<file path="config.mk">
export PLATFORM = asap7
export DESIGN_NAME = sgdmac_wr_sched
export DESIGN_NICKNAME = d
export VERILOG_FILES = /design/src/rtl/sgdmac_pkg.sv /design/src/rtl/sgdmac_rr_arb.sv /design/src/rtl/sgdmac_wr_sched.sv
export SDC_FILE = /design/constraint.sdc
export NUM_CORES = 1
export LEC_CHECK = 0
export BUFFER_PORTS_ARGS = -buffer_cell BUFx2_ASAP7_75t_R
export CORE_MARGIN = 1
export CORE_UTILIZATION = 40
export CORNER = BC
export CTS_CLUSTER_DIAMETER = 5
export DETAILED_ROUTE_END_ITERATION = 16
export MAX_ROUTING_LAYER = M5
export PLACE_DENSITY = 0.71
export REMOVE_ABC_BUFFERS = 1
export SYNTH_ARGS = -nofsm -noshare
export SYNTH_HDL_FRONTEND = slang
export SYNTH_SLANG_ARGS = --single-unit
export TNS_END_PERCENT = 5
</file>
<file path="constraint.sdc">
# times in ps, capacitances in fF
create_clock -name clk -period 320 [get_ports clk]
set_clock_uncertainty 10 [all_clocks]
set_input_delay 16 -clock clk [delete_from_list [all_inputs] [get_ports clk]]
set_output_delay 16 -clock clk [all_outputs]
set_load 0.5 [all_outputs]
</file>
<file path="src/rtl/sgdmac_pkg.sv">
// Shared SGDMAC types, command layout and command field helpers.
package sgdmac_pkg;

  localparam int CMD_W       = 48;
  localparam int ADDR_LSB    = 16;
  localparam int LEN_W       = 16;
  localparam int BURST_BYTES = 64;

  typedef enum logic [2:0] {
    ST_IDLE      = 3'd0,
    ST_ISSUE     = 3'd1,
    ST_WAIT_BUSY = 3'd2,
    ST_WAIT_DONE = 3'd3,
    ST_CPL       = 3'd4
  } sched_state_e;

  function automatic logic [CMD_W-ADDR_LSB-1:0] cmd_dst(input logic [CMD_W-1:0] cmd);
    return cmd[CMD_W-1:ADDR_LSB];
  endfunction

  function automatic logic [LEN_W-1:0] cmd_len(input logic [CMD_W-1:0] cmd);
    return cmd[LEN_W-1:0];
  endfunction

  // Burst-aligned destination keeps every 64 B engine burst inside one 4 KB page.
  function automatic logic cmd_ok(input logic [CMD_W-1:0] cmd);
    logic [CMD_W-ADDR_LSB-1:0] dst;
    logic [LEN_W-1:0]          len;
    dst = cmd_dst(cmd);
    len = cmd_len(cmd);
    return (len != 16'd0) && (len[1:0] == 2'd0) &&
           ((dst & 32'(BURST_BYTES - 1)) == 32'd0);
  endfunction

endpackage

</file>
<file path="src/rtl/sgdmac_rr_arb.sv">
// Combinational round-robin picker: first requester above 'last', wrapping.
module sgdmac_rr_arb #(
  parameter int N = 4,
  parameter int W = $clog2(N)
) (
  input  logic [N-1:0] req_i,
  input  logic [W-1:0] last_i,
  output logic [N-1:0] gnt_o,
  output logic [W-1:0] gnt_idx_o
);

  logic found_s;

  // Scan N slots starting just after the previous winner.
  always_comb begin
    gnt_o     = {N{1'b0}};
    gnt_idx_o = {W{1'b0}};
    found_s   = 1'b0;
    for (int i = 1; i <= N; i++) begin
      if (!found_s && req_i[(int'(last_i) + i) % N]) begin
        found_s                             = 1'b1;
        gnt_o[(int'(last_i) + i) % N]       = 1'b1;
        gnt_idx_o                           = W'((int'(last_i) + i) % N);
      end else begin
        found_s = found_s;
      end
    end
  end

endmodule

</file>
<file path="src/rtl/sgdmac_wr_sched.sv">
// Round-robin scheduler sharing the single SGDMAC write engine among NUM_CH channels.
module sgdmac_wr_sched
  import sgdmac_pkg::*;
#(
  parameter int NUM_CH = 4,
  parameter int CH_W   = $clog2(NUM_CH)
) (
  input  logic                    clk,
  input  logic                    rst_n,
  input  logic [NUM_CH-1:0]       req_valid_i,
  input  logic [NUM_CH*CMD_W-1:0] req_cmd_i,
  output logic [NUM_CH-1:0]       req_ready_o,
  input  logic [NUM_CH-1:0]       ch_en_i,
  output logic                    eng_start_o,
  output logic [CMD_W-1:0]        eng_cmd_o,
  input  logic                    eng_done_i,
  output logic                    cpl_valid_o,
  output logic [CH_W-1:0]         cpl_ch_o,
  output logic                    cpl_err_o,
  output logic                    busy_o,
  output logic [15:0]             cpl_cnt_o
);

  sched_state_e       state_q;
  logic [CMD_W-1:0]   cmd_q;
  logic [CH_W-1:0]    cur_ch_q;
  logic [CH_W-1:0]    last_ch_q;
  logic               err_q;
  logic [15:0]        cpl_cnt_q;

  logic [NUM_CH-1:0]  eligible_s;
  logic [NUM_CH-1:0]  gnt_s;
  logic [CH_W-1:0]    gnt_idx_s;
  logic [CMD_W-1:0]   cmd_sel_s;
  logic               cmd_ok_s;

  assign eligible_s = req_valid_i & ch_en_i;
  assign cmd_sel_s  = req_cmd_i[int'(gnt_idx_s)*CMD_W +: CMD_W];
  assign cmd_ok_s   = cmd_ok(cmd_q);

  sgdmac_rr_arb #(
    .N (NUM_CH),
    .W (CH_W)
  ) u_arb (
    .req_i     (eligible_s),
    .last_i    (last_ch_q),
    .gnt_o     (gnt_s),
    .gnt_idx_o (gnt_idx_s)
  );

  // Ready is masked by reset so a held valid is never acknowledged while in reset.
  assign req_ready_o = (rst_n && (state_q == ST_IDLE)) ? gnt_s : {NUM_CH{1'b0}};
  assign eng_start_o = (state_q == ST_ISSUE) && cmd_ok_s && eng_done_i;
  assign eng_cmd_o   = cmd_q;
  assign cpl_valid_o = (state_q == ST_CPL);
  assign cpl_ch_o    = cur_ch_q;
  assign cpl_err_o   = err_q;
  assign busy_o      = (state_q != ST_IDLE);
  assign cpl_cnt_o   = cpl_cnt_q;

  // Command FSM; done is level-sensed, so WAIT_BUSY skips the stale idle cycle after start.
  always_ff @(posedge clk) begin
    if (!rst_n) begin
      state_q   <= ST_IDLE;
      cmd_q     <= {CMD_W{1'b0}};
      cur_ch_q  <= {CH_W{1'b0}};
      last_ch_q <= CH_W'(NUM_CH - 1);
      err_q     <= 1'b0;
      cpl_cnt_q <= 16'd0;
    end else begin
      case (state_q)
        ST_IDLE: begin
          if (|gnt_s) begin
            cmd_q     <= cmd_sel_s;
            cur_ch_q  <= gnt_idx_s;
            last_ch_q <= gnt_idx_s;
            state_q   <= ST_ISSUE;
          end
        end
        ST_ISSUE: begin
          if (!cmd_ok_s) begin
            err_q   <= 1'b1;
            state_q <= ST_CPL;
          end else if (eng_done_i) begin
            state_q <= ST_WAIT_BUSY;
          end
        end
        ST_WAIT_BUSY: begin
          if (!eng_done_i) begin
            state_q <= ST_WAIT_DONE;
          end
        end
        ST_WAIT_DONE: begin
          if (eng_done_i) begin
            state_q <= ST_CPL;
          end
        end
        ST_CPL: begin
          cpl_cnt_q <= cpl_cnt_q + 16'd1;
          err_q     <= 1'b0;
          state_q   <= ST_IDLE;
        end
        default: begin
          state_q <= ST_IDLE;
        end
      endcase
    end
  end

endmodule

</file>
Word level (Yosys, flattened, before mapping)
Cells that the tools add are included.

word-level totals
  flip-flop bits (word level) = 72
  output and inout port bits = 74
  word-level logic and storage cells = 107
  input port bits = 203

cells by class
  multiply operators = 1
  $lt $le $gt $ge = 8
  $add $sub $neg = 5
  multiplexer cells = 40
  equal/unequal tests = 9
  bitwise operators = 8
  shift operators = 1
  reductions and logical operators = 29

operator list
  kind                                                               number
  variable part select 192 x 9 -> 48 bit                             1
  logical NOT 32 bit                                                 1
  two-way mux 4 bit                                                  5
  adder 16 x 1 -> 16 bit, second input constant                      1
  < comparator 3 x 4 -> 1 bit, second input constant                 4
  two-way mux 1 bit                                                  16
  nonzero test 16 bit                                                1
  two-way mux 3 bit                                                  5
  greater-or-equal comparator 3 x 1 -> 1 bit, second input constant  4
  logical AND 1 bit                                                  12
  bitwise OR 4 bit                                                   3
  one-hot mux 3 bit (4 select lines)                                 1
  binary-select mux 1 bit (select 2 bit)                             4
  demux 1 bit (select 2 bit)                                         4
  two-way mux 2 bit                                                  4
  OR reduction 2 bit                                                 4
  equality test 3 x 2 -> 1 bit, second input constant                2
  inequality test 2 bit, second input constant                       3
  adder 2 x 1 -> 2 bit, second input constant                        2
  adder 2 bit, second input constant                                 2
  AND 1 bit, first input constant                                    4
  AND 4 bit                                                          1
  multiplier 2 x 2 -> 4 bit, second input constant                   1
  AND reduction 2 bit                                                2
  12 further kinds                                                   14

Logic depth before layout (Yosys ltp)
Gate-level depths: netlist of run 1.

  word-level depth = 19
  depth in mapped cells = 9
  gate-level depth less buffers = 6

By module
A second synthesis of run 1 with hierarchy kept.

second synthesis, totals
  cell total of the unflattened synthesis = 778
  area, all modules = 80.861 sq um

by module, submodules not included
  module           area an instance (sq um)  cells each  sequential area each (sq um)  times used
  sgdmac_wr_sched  77.580                    745         20.995                        1
  sgdmac_rr_arb    3.280                     33          0.000                         1

Worst setup path before layout of run 1
OpenSTA, ideal clock, no wires.

  kind = reg-to-reg
  start point = register state_q[0]
  end point = register cpl_cnt_q[15] (netlist: cpl_cnt_o[15])
  slack = 84.2 ps
  setup time = 15.0 ps
  data arrival time = 210.7 ps
  clock period less this slack = 235.8 ps
  cell stages (with the launch flop) = 7
  buffers on the path = 0
  required time = 295.0 ps
  cell sequence = DFFHQNx1 -> INVx1 -> OR5x1 -> OR5x1 -> OR3x1 -> XNOR2x2 -> AND2x2

between the ends
  word-level cells in the longest chain between the ends = 1

ends and longest elaborated chain
  what                      RTL line               RTL
  start: declaration        sgdmac_wr_sched.sv:24  sched_state_e state_q;
  start signal: assignment  sgdmac_wr_sched.sv:64  state_q <= ST_IDLE;
  start signal: assignment  sgdmac_wr_sched.sv:77  state_q <= ST_ISSUE;
  start signal: assignment  sgdmac_wr_sched.sv:83  state_q <= ST_CPL;
  equality test 3 bit       sgdmac_wr_sched.sv:71  case (state_q)
  end signal: assignment    sgdmac_wr_sched.sv:99  cpl_cnt_q <= cpl_cnt_q + 16'd1;
  end: declaration          sgdmac_wr_sched.sv:29  logic [15:0] cpl_cnt_q;

Every way passes these cells.
A chain may end at the register's enable or synchronous reset.

Worst setup path after layout of run 1
  start point = register last_ch_q[1]
  end point = register cmd_q[25] (netlist: eng_cmd_o[25])

between the ends
  word-level cells in the longest chain between the ends = 16
  elaborated cells on any way between the ends = 68
  those cells by class = 4 x add/sub; 1 x mul; 8 x order compare; 1 x shift; 31 x mux; 7 x bitwise; 16 x reduce/logical

ends and longest elaborated chain
  what                                                                           RTL line                                                       RTL
  start: declaration                                                             sgdmac_wr_sched.sv:27                                          logic [CH_W-1:0] last_ch_q;
  start signal: assignment                                                       sgdmac_wr_sched.sv:67                                          last_ch_q <= CH_W'(NUM_CH - 1);
  start signal: assignment                                                       sgdmac_wr_sched.sv:76                                          last_ch_q <= gnt_idx_s;
  adder 2 x 1 -> 2 bit                                                           sgdmac_rr_arb.sv:20, sgdmac_rr_arb.sv:22, sgdmac_rr_arb.sv:23
  binary-select mux 1 bit (select 2 bit) or OR reduction 2 bit (tied branches)   n/a
  two-way mux 1 bit (implied by the code) or AND 1 bit (tied branches)           n/a
  two-way mux 1 bit (implied by the code), or another cell as far along          sgdmac_rr_arb.sv:20                                            if (!found_s && req_i[(int'(last_i) + i) % N]) begin
  two-way mux 1 bit or logical AND 1 bit (tied branches)                         sgdmac_rr_arb.sv:20, sgdmac_rr_arb.sv:22
  logical NOT 1 bit or two-way mux 1 bit (tied branches)                         sgdmac_rr_arb.sv:20, sgdmac_rr_arb.sv:22
  logical AND 1 bit or demux 1 bit (select 2 bit) (tied branches)                sgdmac_rr_arb.sv:20, sgdmac_rr_arb.sv:22
  two-way mux 1 bit or two-way mux 4 bit (tied branches)                         sgdmac_rr_arb.sv:20
  logical NOT 1 bit or bitwise OR 4 bit (tied branches)                          n/a
  logical AND 1 bit or two-way mux 4 bit (tied branches)                         sgdmac_rr_arb.sv:20
  two-way mux 1 bit or bitwise OR 4 bit (tied branches)                          n/a
  logical NOT 1 bit or two-way mux 4 bit (tied branches)                         sgdmac_rr_arb.sv:20
  logical AND 1 bit or bitwise OR 4 bit (tied branches)                          n/a
  two-way mux 2 bit or two-way mux 4 bit (tied branches)                         sgdmac_rr_arb.sv:20
  multiplier 2 x 2 -> 4 bit or OR reduction 4 bit (tied branches)                sgdmac_wr_sched.sv:38, sgdmac_wr_sched.sv:73
  variable part select 192 x 9 -> 48 bit or AND reduction 2 bit (tied branches)  n/a
  end signal: assignment                                                         sgdmac_wr_sched.sv:65                                          cmd_q <= {CMD_W{1'b0}};
  end signal: assignment                                                         sgdmac_wr_sched.sv:74                                          cmd_q <= cmd_sel_s;
  end: declaration                                                               sgdmac_wr_sched.sv:25                                          logic [CMD_W-1:0] cmd_q;

Several ways; a longest one is shown, not always the timed one. The select of a mux whose other input is x is not followed.

==> reports/results.tsv, run 1 <==
stage	metric	value	unit
worst_setup_path	r2r_end	eng_cmd_o[25]	
worst_setup_path	crit_chain	AND3x1 -> AO21x1 -> NAND2x2 -> BUFx6f -> AND3x1 -> AO221x1 -> BUFx2 -> AO32x1 -> BUFx2	
clocking	worstSkewPairLatency	48	ps
detailed_routing	first_pass_iters	4	
worst_setup_path	startpoint_type	flip-flop	
clocking	cts_buffers	9	
grt	overflow	0	
clocking	ctsHtreeMaxLevel	3	
finish	n_antenna_cell	0	
worst_setup_path	critical_path_required	352	ps
synthesis	yosysWarnings	1	
synthesis	yosys.area.top_type	DFFHQNx1	
worst_setup_path	worstReg2RegStart	last_ch_q[1]	
outcome	status	completed	
hold_path	min_from	req_cmd_i[119]	
worst_setup_path	cp.arrival	317	ps
timing	min_period	285.1	ps
worst_setup_path	cpPeakStageDelay	49	ps
synthesis	ys_top_cells_by_count	74 x INVx1, 72 x DFFHQNx1, 66 x AND3x1	
synthesis	synth_top_area_frac	0.2856	
clocking	ctsRootBufferMaster	BUFx4	
power_and_ir_drop	total_leakage_power	65.99	nW
clocking	clock_path_buffers	2	
detailed_routing	wl_per_cell	2.219	um
finish	drive_above_1_share	0.5317	
finish	nNetsFinal	1208	
clocking	cts.clk_slew.worst_paths	18	ps
timing	slew_headroom	0.5532	
synthesis	synth-main-ff-cell	DFFHQNx1	
grt	grt_max_degree	51	
placed_design	placed_area	92.93	sq um
placed_design	place_hpwl	1707	um
synthesis	synth_area_per_cell	0.1163	sq um
floorplanning	core_area	178.6	sq um
worst_setup_path	ff2ff_setup_slack	35	ps
timing	maxSlewViolCount	0	
finish	regArea	21.00	sq um
timing	finalHoldViolations	0	
worst_setup_path	cp_max_fo	32	
placed_design	gp_congestion	0.6345	
synthesis	synth_most_common_cell	INVx1	
synthesis	syn_area	73.51	sq um
detailed_routing	dr_wl_m4	366	um
synthesis	seq_area_frac_synth	0.2856	
finish	design_area	104.5	sq um
hold_path	holdCritPathClass	in -> reg	
clocking	ctsResizeCount	0	
timing	setup_viol	0	
synthesis	yosysUniqueCellTypes	31	
worst_setup_path	critical_path_class	reg -> reg	
worst_setup_path	cp_top_family	simple AND/OR/NAND/NOR gates	
finish	syn_to_final_growth	42.19	%
finish	num-fill-cells	975	
grt	track_usage	0.1566	
clocking	cts_tree	done	
floorplanning	dieArea	242.0	sq um
synthesis	synth_cells	632	
detailed_routing	wl_m3	1092	um
grt	grt_pass1_vias	7578	
timing	fin_crit_sh	0.8910	
detailed_routing	route.detailed.drc	0	
detailed_routing	ant_nets	0	
synthesis	synth_async_sr_flop_share	0	
hold_path	hold_path_depth	4	
floorplanning	start_util	0.4116	
grt	grt_pass1_wl	3757	um
detailed_routing	routed_wirelength	2459	um
floorplanning	placementRows	49	
worst_setup_path	cp-end-kind	flip-flop	
finish	multi_input_area	43.81	sq um
power_and_ir_drop	power.density	12510	nW/um^2
synthesis	ys_ff_latch	72	
hold_path	hold_end	eng_cmd_o[23]	
clocking	cts_setup_buffers	0	
worst_setup_path	rr_worst_depth	9	
flow_run	maxCapViolations	0	
timing	worstMarginPinSlew	143.0	ps
worst_setup_path	path_buf_inv	3	
floorplanning	pin_count	277	
detailed_routing	drtIter0Drc	279	
detailed_routing	viasPerCell	7.306	
timing	max_freq	3507	MHz
power_and_ir_drop	peakVddDrop	0.004689	V
detailed_routing	route.layer.m2.wl	843	um
clocking	hold_buffers	135	
synthesis	synthTopCellsByArea	DFFHQNx1 29%, AO221x1 9.7%, AO32x1 7.9%, AND3x1 7.9%, AND4x1 7.8%	
power_and_ir_drop	p_total	1.308	mW
floorplanning	fp.dieH	15.56	um
worst_setup_path	critPathSlowestCell	DFFHQNx1	
placed_design	port_buffers	276	
timing	rsz0062_at_grt	no	
detailed_routing	dr_total_vias	8095	
floorplanning	fp.dieW	15.56	um
clocking	clock_sinks	72	
kinds of logic (layout without fill, tap and decap cells):
| logic type | Yosys count | count (layout) | synth area share |
|---|---|---|---|
| XOR/XNOR | 6 | 6 | 0.01329 |
| AO/OA/AOI/OAI | 181 | 181 | 0.2933 |
| AND/OR/NAND/NOR | 228 | 228 | 0.2884 |
| buffers and inverters | 145 | 523 | 0.1194 |
| flip-flops | 72 | 72 | 0.2856 |
metrics by stage:
step | instances | setup WS, ps | hold slack, ps | utilization | TNS (ps)
detailed placement | 954 | 64.76 | 31.24 | 0.5203 | 0
finish | 1108 | 34.87 | 2.580 | 0.5852 | 0
global route | 1108 | 27.79 | 0.09741 | 0.5852 | 0
global placement | 954 | 66.09 | 30.97 | 0.5203 | 0
floorplan | 563 | -41.22 | 0.5863 | - | -2006
CTS | 1105 | 43.53 | 0.02525 | 0.5840 | 0
layout by cell type (no fill, tap or decap):
cell,n
BUFx6f,5
BUFx2,416
AOI211x1,1
AO22x1,4
INVx5,2
BUFx4,9
NOR3x1,1
OR5x1,5
AND2x4,1
INVx2,1
OR3x1,55
XNOR2x1,1
OA211x2,3
AO221x1,49
OR4x1,3
AO32x1,50
AND2x2,14
NAND2x2,2
BUFx3,12
AND4x1,56
NAND2x1,13
DFFHQNx1,72
XNOR2x2,5
AO21x1,9
AO21x2,1
INVx3,3
OA21x2,55
INVx1,74
AOI21x1,2
NOR2x1,3
OAI21x1,7
AND5x1,2
AND3x1,66
BUFx4f,1
OR2x2,7
worst register-to-register path: stages, from the launching register on:
cell and delay, ps:
DFFHQNx1 49, AND3x1 19, AO21x1 23, NAND2x2 40
BUFx6f 45, AND3x1 32, AO221x1 19, BUFx2 14
AO32x1 17, BUFx2 14
layout make-up:
class	instances	share of cell area
inverter	76	0.03222
clock buffer	12	0.01130
sequential	72	0.2009
timing repair buffer	431	0.3058
tap	98	0.02734
multi-input combinational	415	0.4192
clock inverter	4	0.003348
worst max path at each step:
| stage | cells after the start | start | end | slack (ps) |
|---|---|---|---|---|
| 5_1_grt | 9 | last_ch_q[1] | eng_cmd_o[25] | 28 |
| 3_5_place_dp | 7 | last_ch_q[1] | eng_cmd_o[35] | 65 |
| 6_report | 9 | last_ch_q[1] | eng_cmd_o[25] | 35 |
| 4_1_cts | 9 | last_ch_q[1] | eng_cmd_o[25] | 44 |
| 3_3_place_gp | 7 | last_ch_q[1] | eng_cmd_o[25] | 66 |
| 2_1_floorplan | 6 | last_ch_q[1] | eng_cmd_o[16] | -41 |
power breakdown:
group | switching, mW | total (mW) | internal [mW]
clock | 0.133 | 0.224 | 0.0909
sequential | 0.0291 | 0.457 | 0.428
combinational | 0.271 | 0.627 | 0.356
state kept, by name, summed over array words and instances (netlist names):
name       count
last_ch_q      2
cpl_ch_o       2
eng_cmd_o     48
cpl_cnt_o     16
cpl_err_o      1
state_q        3
per-layer routing:
layer,share of wire,global-route usage
M5,0.063,0.05089
M2,0.34,0.2558
M4,0.15,0.06628
M7,0,-
M6,0,-
M3,0.44,0.2204
(Power assumes the default switching activity.)
==> run 2: changes to the inputs <==
- ABC_AREA: default -> 1
- PLACE_DENSITY: 0.71 -> 0.68
- SETUP_SLACK_MARGIN: default -> 20.0
==> run 2 against run 1 <==
  * Area after synthesis rose by 25%
  * Final cell count rose by 30%
  * Maximum frequency fell by 7.4%
  * Register-to-register slack got worse by 23 ps
  * Non-clock buffer count rose by 106
  * Routed wire length rose by 5.2%
  * Critical path type unchanged
  * Largest cell class unchanged
==> reports/results.tsv, run 2 <==
stage	metric	value	unit
outcome	status	completed	
detailed_routing	wl_per_cell	1.790	um
clocking	cts_tree	done	
timing	worstMarginPinSlew	127.9	ps
finish	syn_to_final_growth	47.72	%
synthesis	synth_top_area_frac	0.2281	
grt	overflow	0	
timing	slew_headroom	0.6002	
grt	grt_max_degree	50	
detailed_routing	ant_nets	0	
detailed_routing	route.detailed.drc	0	
timing	min_period	307.8	ps
clocking	clock_sinks	72	
hold_path	holdCritPathClass	in -> reg	
finish	n_antenna_cell	0	
flow_run	maxCapViolations	0	
grt	grtUsagem3	0.1978	
finish	final_util	0.6055	
hold_path	hold_path_depth	3	
worst_setup_path	critPathSlowestCell	DFFHQNx1	
floorplanning	core_area	224.5	sq um
detailed_routing	dr_total_vias	8654	
grt	grt_pass1_vias	8460	
floorplanning	pin_count	277	
timing	finalWorstSetupSlack	12.24	ps
placed_design	port_buffers	276	
clocking	clock_path_buffers	2	
grt	grt_pass1_wl	4060	um
synthesis	synth_area_per_cell	0.1102	sq um
clocking	ctsRootBufferMaster	BUFx4	
timing	max_freq	3249	MHz
placed_design	gp_congestion	0.6346	
grt	track_usage	0.1359	
worst_setup_path	cp.arrival	334	ps
placed_design	dp_slack	-1.307	ps
clocking	cts_buffers	9	
synthesis	yosysUniqueCellTypes	27	
worst_setup_path	timing.critical_path.mode_cell	NAND2x2	
finish	largest_reg_flops	48	
clocking	cts.clk_slew.worst_paths	19	ps
clocking	ctsHtreeMaxLevel	3	
detailed_routing	dr_wl_m4	291	um
synthesis	syn_area	92.03	sq um
synthesis	yosys.area.top_type	DFFHQNx1	
worst_setup_path	cp_max_fo	12	
worst_setup_path	critical_path_class	reg -> reg	
worst_setup_path	cp-end-kind	flip-flop	
grt	m4_usage	0.04158	
grt	m2_usage	0.2345	
floorplanning	dieArea	294.7	sq um
timing	rsz0062_at_grt	yes	
timing	fin_crit_sh	0.9617	
synthesis	yosysWarnings	1	
synthesis	synth_most_common_cell	AND2x2	
detailed_routing	first_pass_iters	4	
synthesis	synth_async_sr_flop_share	0	
worst_setup_path	crit_chain	BUFx6f -> XOR2x1 -> OAI21x1 -> NAND2x2 -> NAND2x2 -> BUFx3 -> NOR3x1 -> NOR3x1 -> NAND2x2 -> BUFx6f -> NOR2x1 -> AOI21x1 -> NAND2x1 -> AOI21x1	
floorplanning	fp.dieH	17.17	um
timing	maxSlewViolCount	0	
synthesis	seq_area_frac_synth	0.2281	
floorplanning	placementRows	55	
finish	num-fill-cells	1150	
worst_setup_path	cp_num_cells	14	
finish	nNetsFinal	1533	
clocking	worstSkewPairLatency	49	ps
synthesis	synthTopCellsByArea	DFFHQNx1 23%, AND2x2 15%, OAI21x1 13%, NAND2x1 12%, AOI21x1 9.3%	
detailed_routing	wl_m3	1187	um
detailed_routing	routed_wirelength	2587	um
placed_design	place_hpwl	1811	um
grt	grt_busiest_layer	M2	
worst_setup_path	critical_path_required	346	ps
worst_setup_path	startpoint_type	flip-flop	
worst_setup_path	cp_top_family	simple AND/OR/NAND/NOR gates	
synthesis	synth-main-ff-cell	DFFHQNx1	
detailed_routing	route.layer.m2.wl	969	um
floorplanning	start_util	0.4099	
floorplanning	fp.dieW	17.17	um
timing	finalHoldViolations	0	
worst_setup_path	rr_worst_depth	14	
synthesis	ys_top_cells_by_count	155 x AND2x2, 131 x NAND2x1, 106 x OAI21x1	
finish	final_cell_mix	470 x BUFx2, 137 x AND2x2, 130 x NAND2x1	
worst_setup_path	cpPeakStageDelay	45	ps
synthesis	ys_ff_latch	72	
detailed_routing	viasPerCell	5.989	
timing	setup_viol	0	
detailed_routing	drtIter0Drc	131	
finish	final_common_cell	BUFx2	
worst_setup_path	path_buf_inv	3	
finish	drive_above_1_share	0.5513	
synthesis	synth_cells	835	
run 2: cell count changes after synthesis, sizes merged, moves of 50 or more:
cell	delta
NAND2	+121
AND2	+140
AOI21	+71
AO32	-50
AO21	+52
OR3	-55
OAI21	+99
run 2: worst paths after layout:
path	from	endpoint	slack, ps
worst max register to register	last_ch_q[0]	state_q[0]	12
worst min-delay path	rst_n	eng_cmd_o[43]	3
worst min register to register	cpl_cnt_o[1]	cpl_cnt_o[1]	30
worst max-delay path	last_ch_q[0]	state_q[0]	12
run 2: metal layers:
metal,up-vias,part of all wire
M2,4325,0.37
M7,-,0
M1,3643,-
M4,149,0.11
M6,0,0
M3,537,0.46
M5,0,0.054
run 2: what timing repair did:
action	in CTS	in global routing
hold buffers	193	0
resized for setup	26	15
pin swaps	7	21
setup endpoints to repair	57	58
gates cloned	1	3
setup buffers	12	27
endpoints found under the hold margin	51	0
run 2: worst min-delay path, cell delays in order:
cell and delay [ps]:
BUFx2 33, OAI21x1 13, AOI21x1 6
run 2: logic make-up after synthesis:
group           after synthesis  share of synthesized area
compound gates              250                     0.2961
flops                        72                     0.2281
xor+xnor                      5                   0.009030
simple gates                361                     0.3590
buf+inv                     147                     0.1077
run 2: final cells by class:
class / instances / area (sq um) / area share
sequential: 72 / 21.01 / 0.1545
multi-input combinational: 616 / 62.49 / 0.4597
inverter: 94 / 4.272 / 0.03142
tap: 110 / 3.208 / 0.02360
clock buffer: 13 / 1.823 / 0.01341
timing repair buffer: 537 / 42.81 / 0.3149
clock inverter: 3 / 0.3353 / 0.002467
run 2: per-stage QoR:
step / area [sq um] / TNS, ps / cells / hold WS (ps)
floorplan: 86.34 / -15323 / 782 / 4.751
global placement: 113.0 / 0 / 1193 / 29.01
detailed placement: 113.0 / -9.160 / 1193 / 29.91
CTS: 132.2 / 0 / 1415 / 2.040
global route: 135.9 / 0 / 1445 / 1.746
finish: 135.9 / 0 / 1445 / 2.697
Power of run 2 is left out: the tool's default activity adds up to more than one toggle a clock period on the data nets, which glitch-free logic cannot reach.
==> run 3: changes to the inputs <==
- PLACE_DENSITY: 0.68 -> default
- PLACE_DENSITY_LB_ADDON: default -> 0.25
==> run 3 against run 2 <==
  * Cell area is 0.19% higher
  * Flip-flop and latch count stayed put
  * Sequential share of layout area hardly changed
  * Critical path depth is 2 higher
  * Highest routed layer unchanged
  * Non-clock buffer count is 1 higher
==> reports/results.tsv, run 3 (synthesized netlist as in run 2, its figures left out) <==
stage	metric	value	unit
detailed_routing	routed_wirelength	2594	um
detailed_routing	drtIter0Drc	77	
finish	drive_above_1_share	0.5561	
grt	grt_pass1_vias	8603	
worst_setup_path	critical_path_required	349	ps
worst_setup_path	critical_path_class	reg -> reg	
clocking	cts.clk_slew.worst_paths	20	ps
timing	setup_viol	0	
timing	worstMarginPinSlew	176.6	ps
outcome	status	completed	
placed_design	gp_congestion	0.6302	
clocking	cts_buffers	9	
worst_setup_path	cp.arrival	348	ps
finish	design_area	136.2	sq um
grt	grtUsagem3	0.2010	
grt	track_usage	0.1355	
detailed_routing	ant_nets	0	
floorplanning	dieArea	294.7	sq um
worst_setup_path	timing.critical_path.mode_cell	BUFx6f	
timing	finalHoldViolations	0	
floorplanning	start_util	0.4099	
grt	m4_usage	0.04565	
clocking	worstSkewPairLatency	48	ps
detailed_routing	dr_total_vias	8760	
clocking	cts_tree	done	
finish	syn_to_final_growth	48.00	%
worst_setup_path	rr_worst_depth	16	
timing	rsz0062_at_grt	yes	
worst_setup_path	crit_chain	BUFx6f -> XOR2x1 -> OAI21x1 -> NAND2x2 -> NAND2x2 -> BUFx6f -> NOR3x2 -> NOR2x1 -> OAI21x1 -> NOR2x1 -> AOI21x1 -> BUFx6f -> BUFx12f -> BUFx12f -> BUFx4f -> AOI21x1	
finish	largest_reg_flops	48	
timing	max_freq	3128	MHz
grt	overflow	0	
floorplanning	core_area	224.5	sq um
finish	final_util	0.6066	
finish	final_cell_mix	468 x BUFx2, 155 x AND2x2, 131 x NAND2x1	
worst_setup_path	cp_max_fo	8	
placed_design	placed_area	113.0	sq um
clocking	clock_sinks	72	
clocking	ctsRootBufferMaster	BUFx4	
placed_design	place_hpwl	1812	um
worst_setup_path	ff2ff_setup_slack	0.3	ps
worst_setup_path	worstReg2RegStart	last_ch_q[0]	
placed_design	port_buffers	276	
floorplanning	fp.dieW	17.17	um
worst_setup_path	critPathSlowestCell	DFFHQNx1	
detailed_routing	first_pass_iters	4	
detailed_routing	viasPerCell	6.058	
worst_setup_path	startpoint_type	flip-flop	
worst_setup_path	cp-end-kind	flip-flop	
finish	n_antenna_cell	0	
grt	grt_busiest_layer	M2	
timing	slew_headroom	0.4480	
detailed_routing	route.detailed.drc	0	
timing	maxSlewViolCount	0	
grt	grt_max_degree	63	
grt	grt_pass1_wl	4066	um
timing	whs	4.583	ps
timing	min_period	319.7	ps
grt	m2_usage	0.2273	
floorplanning	fp.dieH	17.17	um
flow_run	maxCapViolations	0	
finish	final_common_cell	BUFx2	
hold_path	min_from	eng_done_i	
clocking	clock_path_buffers	2	
hold_path	hold_path_depth	5	
worst_setup_path	r2r_end	eng_cmd_o[36]	
floorplanning	placementRows	55	
detailed_routing	wl_per_cell	1.794	um
worst_setup_path	cpPeakStageDelay	44	ps
floorplanning	pin_count	277	
finish	nNetsFinal	1534	
timing	fin_crit_sh	0.9991	
clocking	ctsHtreeMaxLevel	3	
finish	num-fill-cells	1154	
hold_path	holdCritPathClass	in -> reg	
hold_path	hold_end	state_q[0]	
run 3: cell types whose count changed in the layout (fill, tap and decap cells not counted), sizes merged:
cell  previous run  this run
INV             97        98
run 3: layout make-up:
cell class	instances	area, sq um	area share
multi-input cells	616	61.70	0.4530
repair buffers	538	43.89	0.3222
flip-flops and latches	72	21.01	0.1543
inverters	94	4.345	0.03190
well taps	110	3.208	0.02355
clock buffers	12	1.662	0.01220
clock inverters	4	0.3937	0.002890
run 3: how the worst max path moves through the flow:
stage / startpoint / cells after the start / endpoint / slack [ps]
after global placement: last_ch_q[0] / 15 / eng_cmd_o[14] / 3
after CTS: last_ch_q[0] / 15 / eng_cmd_o[31] / 14
after floorplan: last_ch_q[0] / 14 / cpl_ch_o[0] / -323
after global routing: last_ch_q[0] / 17 / eng_cmd_o[44] / -8
after detailed placement: last_ch_q[0] / 15 / eng_cmd_o[13] / 2
final: last_ch_q[0] / 16 / eng_cmd_o[36] / 0.3
run 3: what timing repair did:
item                                   4_1_cts  5_1_grt
hold buffers                               193        0
setup buffers                               13       25
cloned                                       1        3
setup endpoints to repair                   56       59
resized for setup                           14       43
pin swaps                                    8       33
endpoints found under the hold margin       51        0
run 3: worst max-delay path, delay by kind of cell, from the launching register on:
| kind | cells | cell delay, ps |
|---|---|---|
| AOI/OAI and AO/OA | 4 | 47 |
| xor gates and xnor gates | 1 | 23 |
| buffers and inverters | 6 | 106 |
| DFF | 1 | 44 |
| and+or+nand+nor | 5 | 66 |
run 3: per-layer routing:
metal	wire (um)	share of wire
M7	0	0
M6	0	0
M5	138	0.053
M4	285	0.11
M3	1176	0.45
M2	994	0.38
run 3: through the flow:
stage | std cells | TNS (ps) | worst slack, ps
6_report | 1446 | 0 | 0.2915
4_1_cts | 1418 | 0 | 13.77
3_5_place_dp | 1195 | 0 | 1.779
2_1_floorplan | 782 | -15323 | -323.1
3_3_place_gp | 1195 | 0 | 2.760
5_1_grt | 1446 | -148.2 | -7.887
Power of run 3 is left out for the same reason.
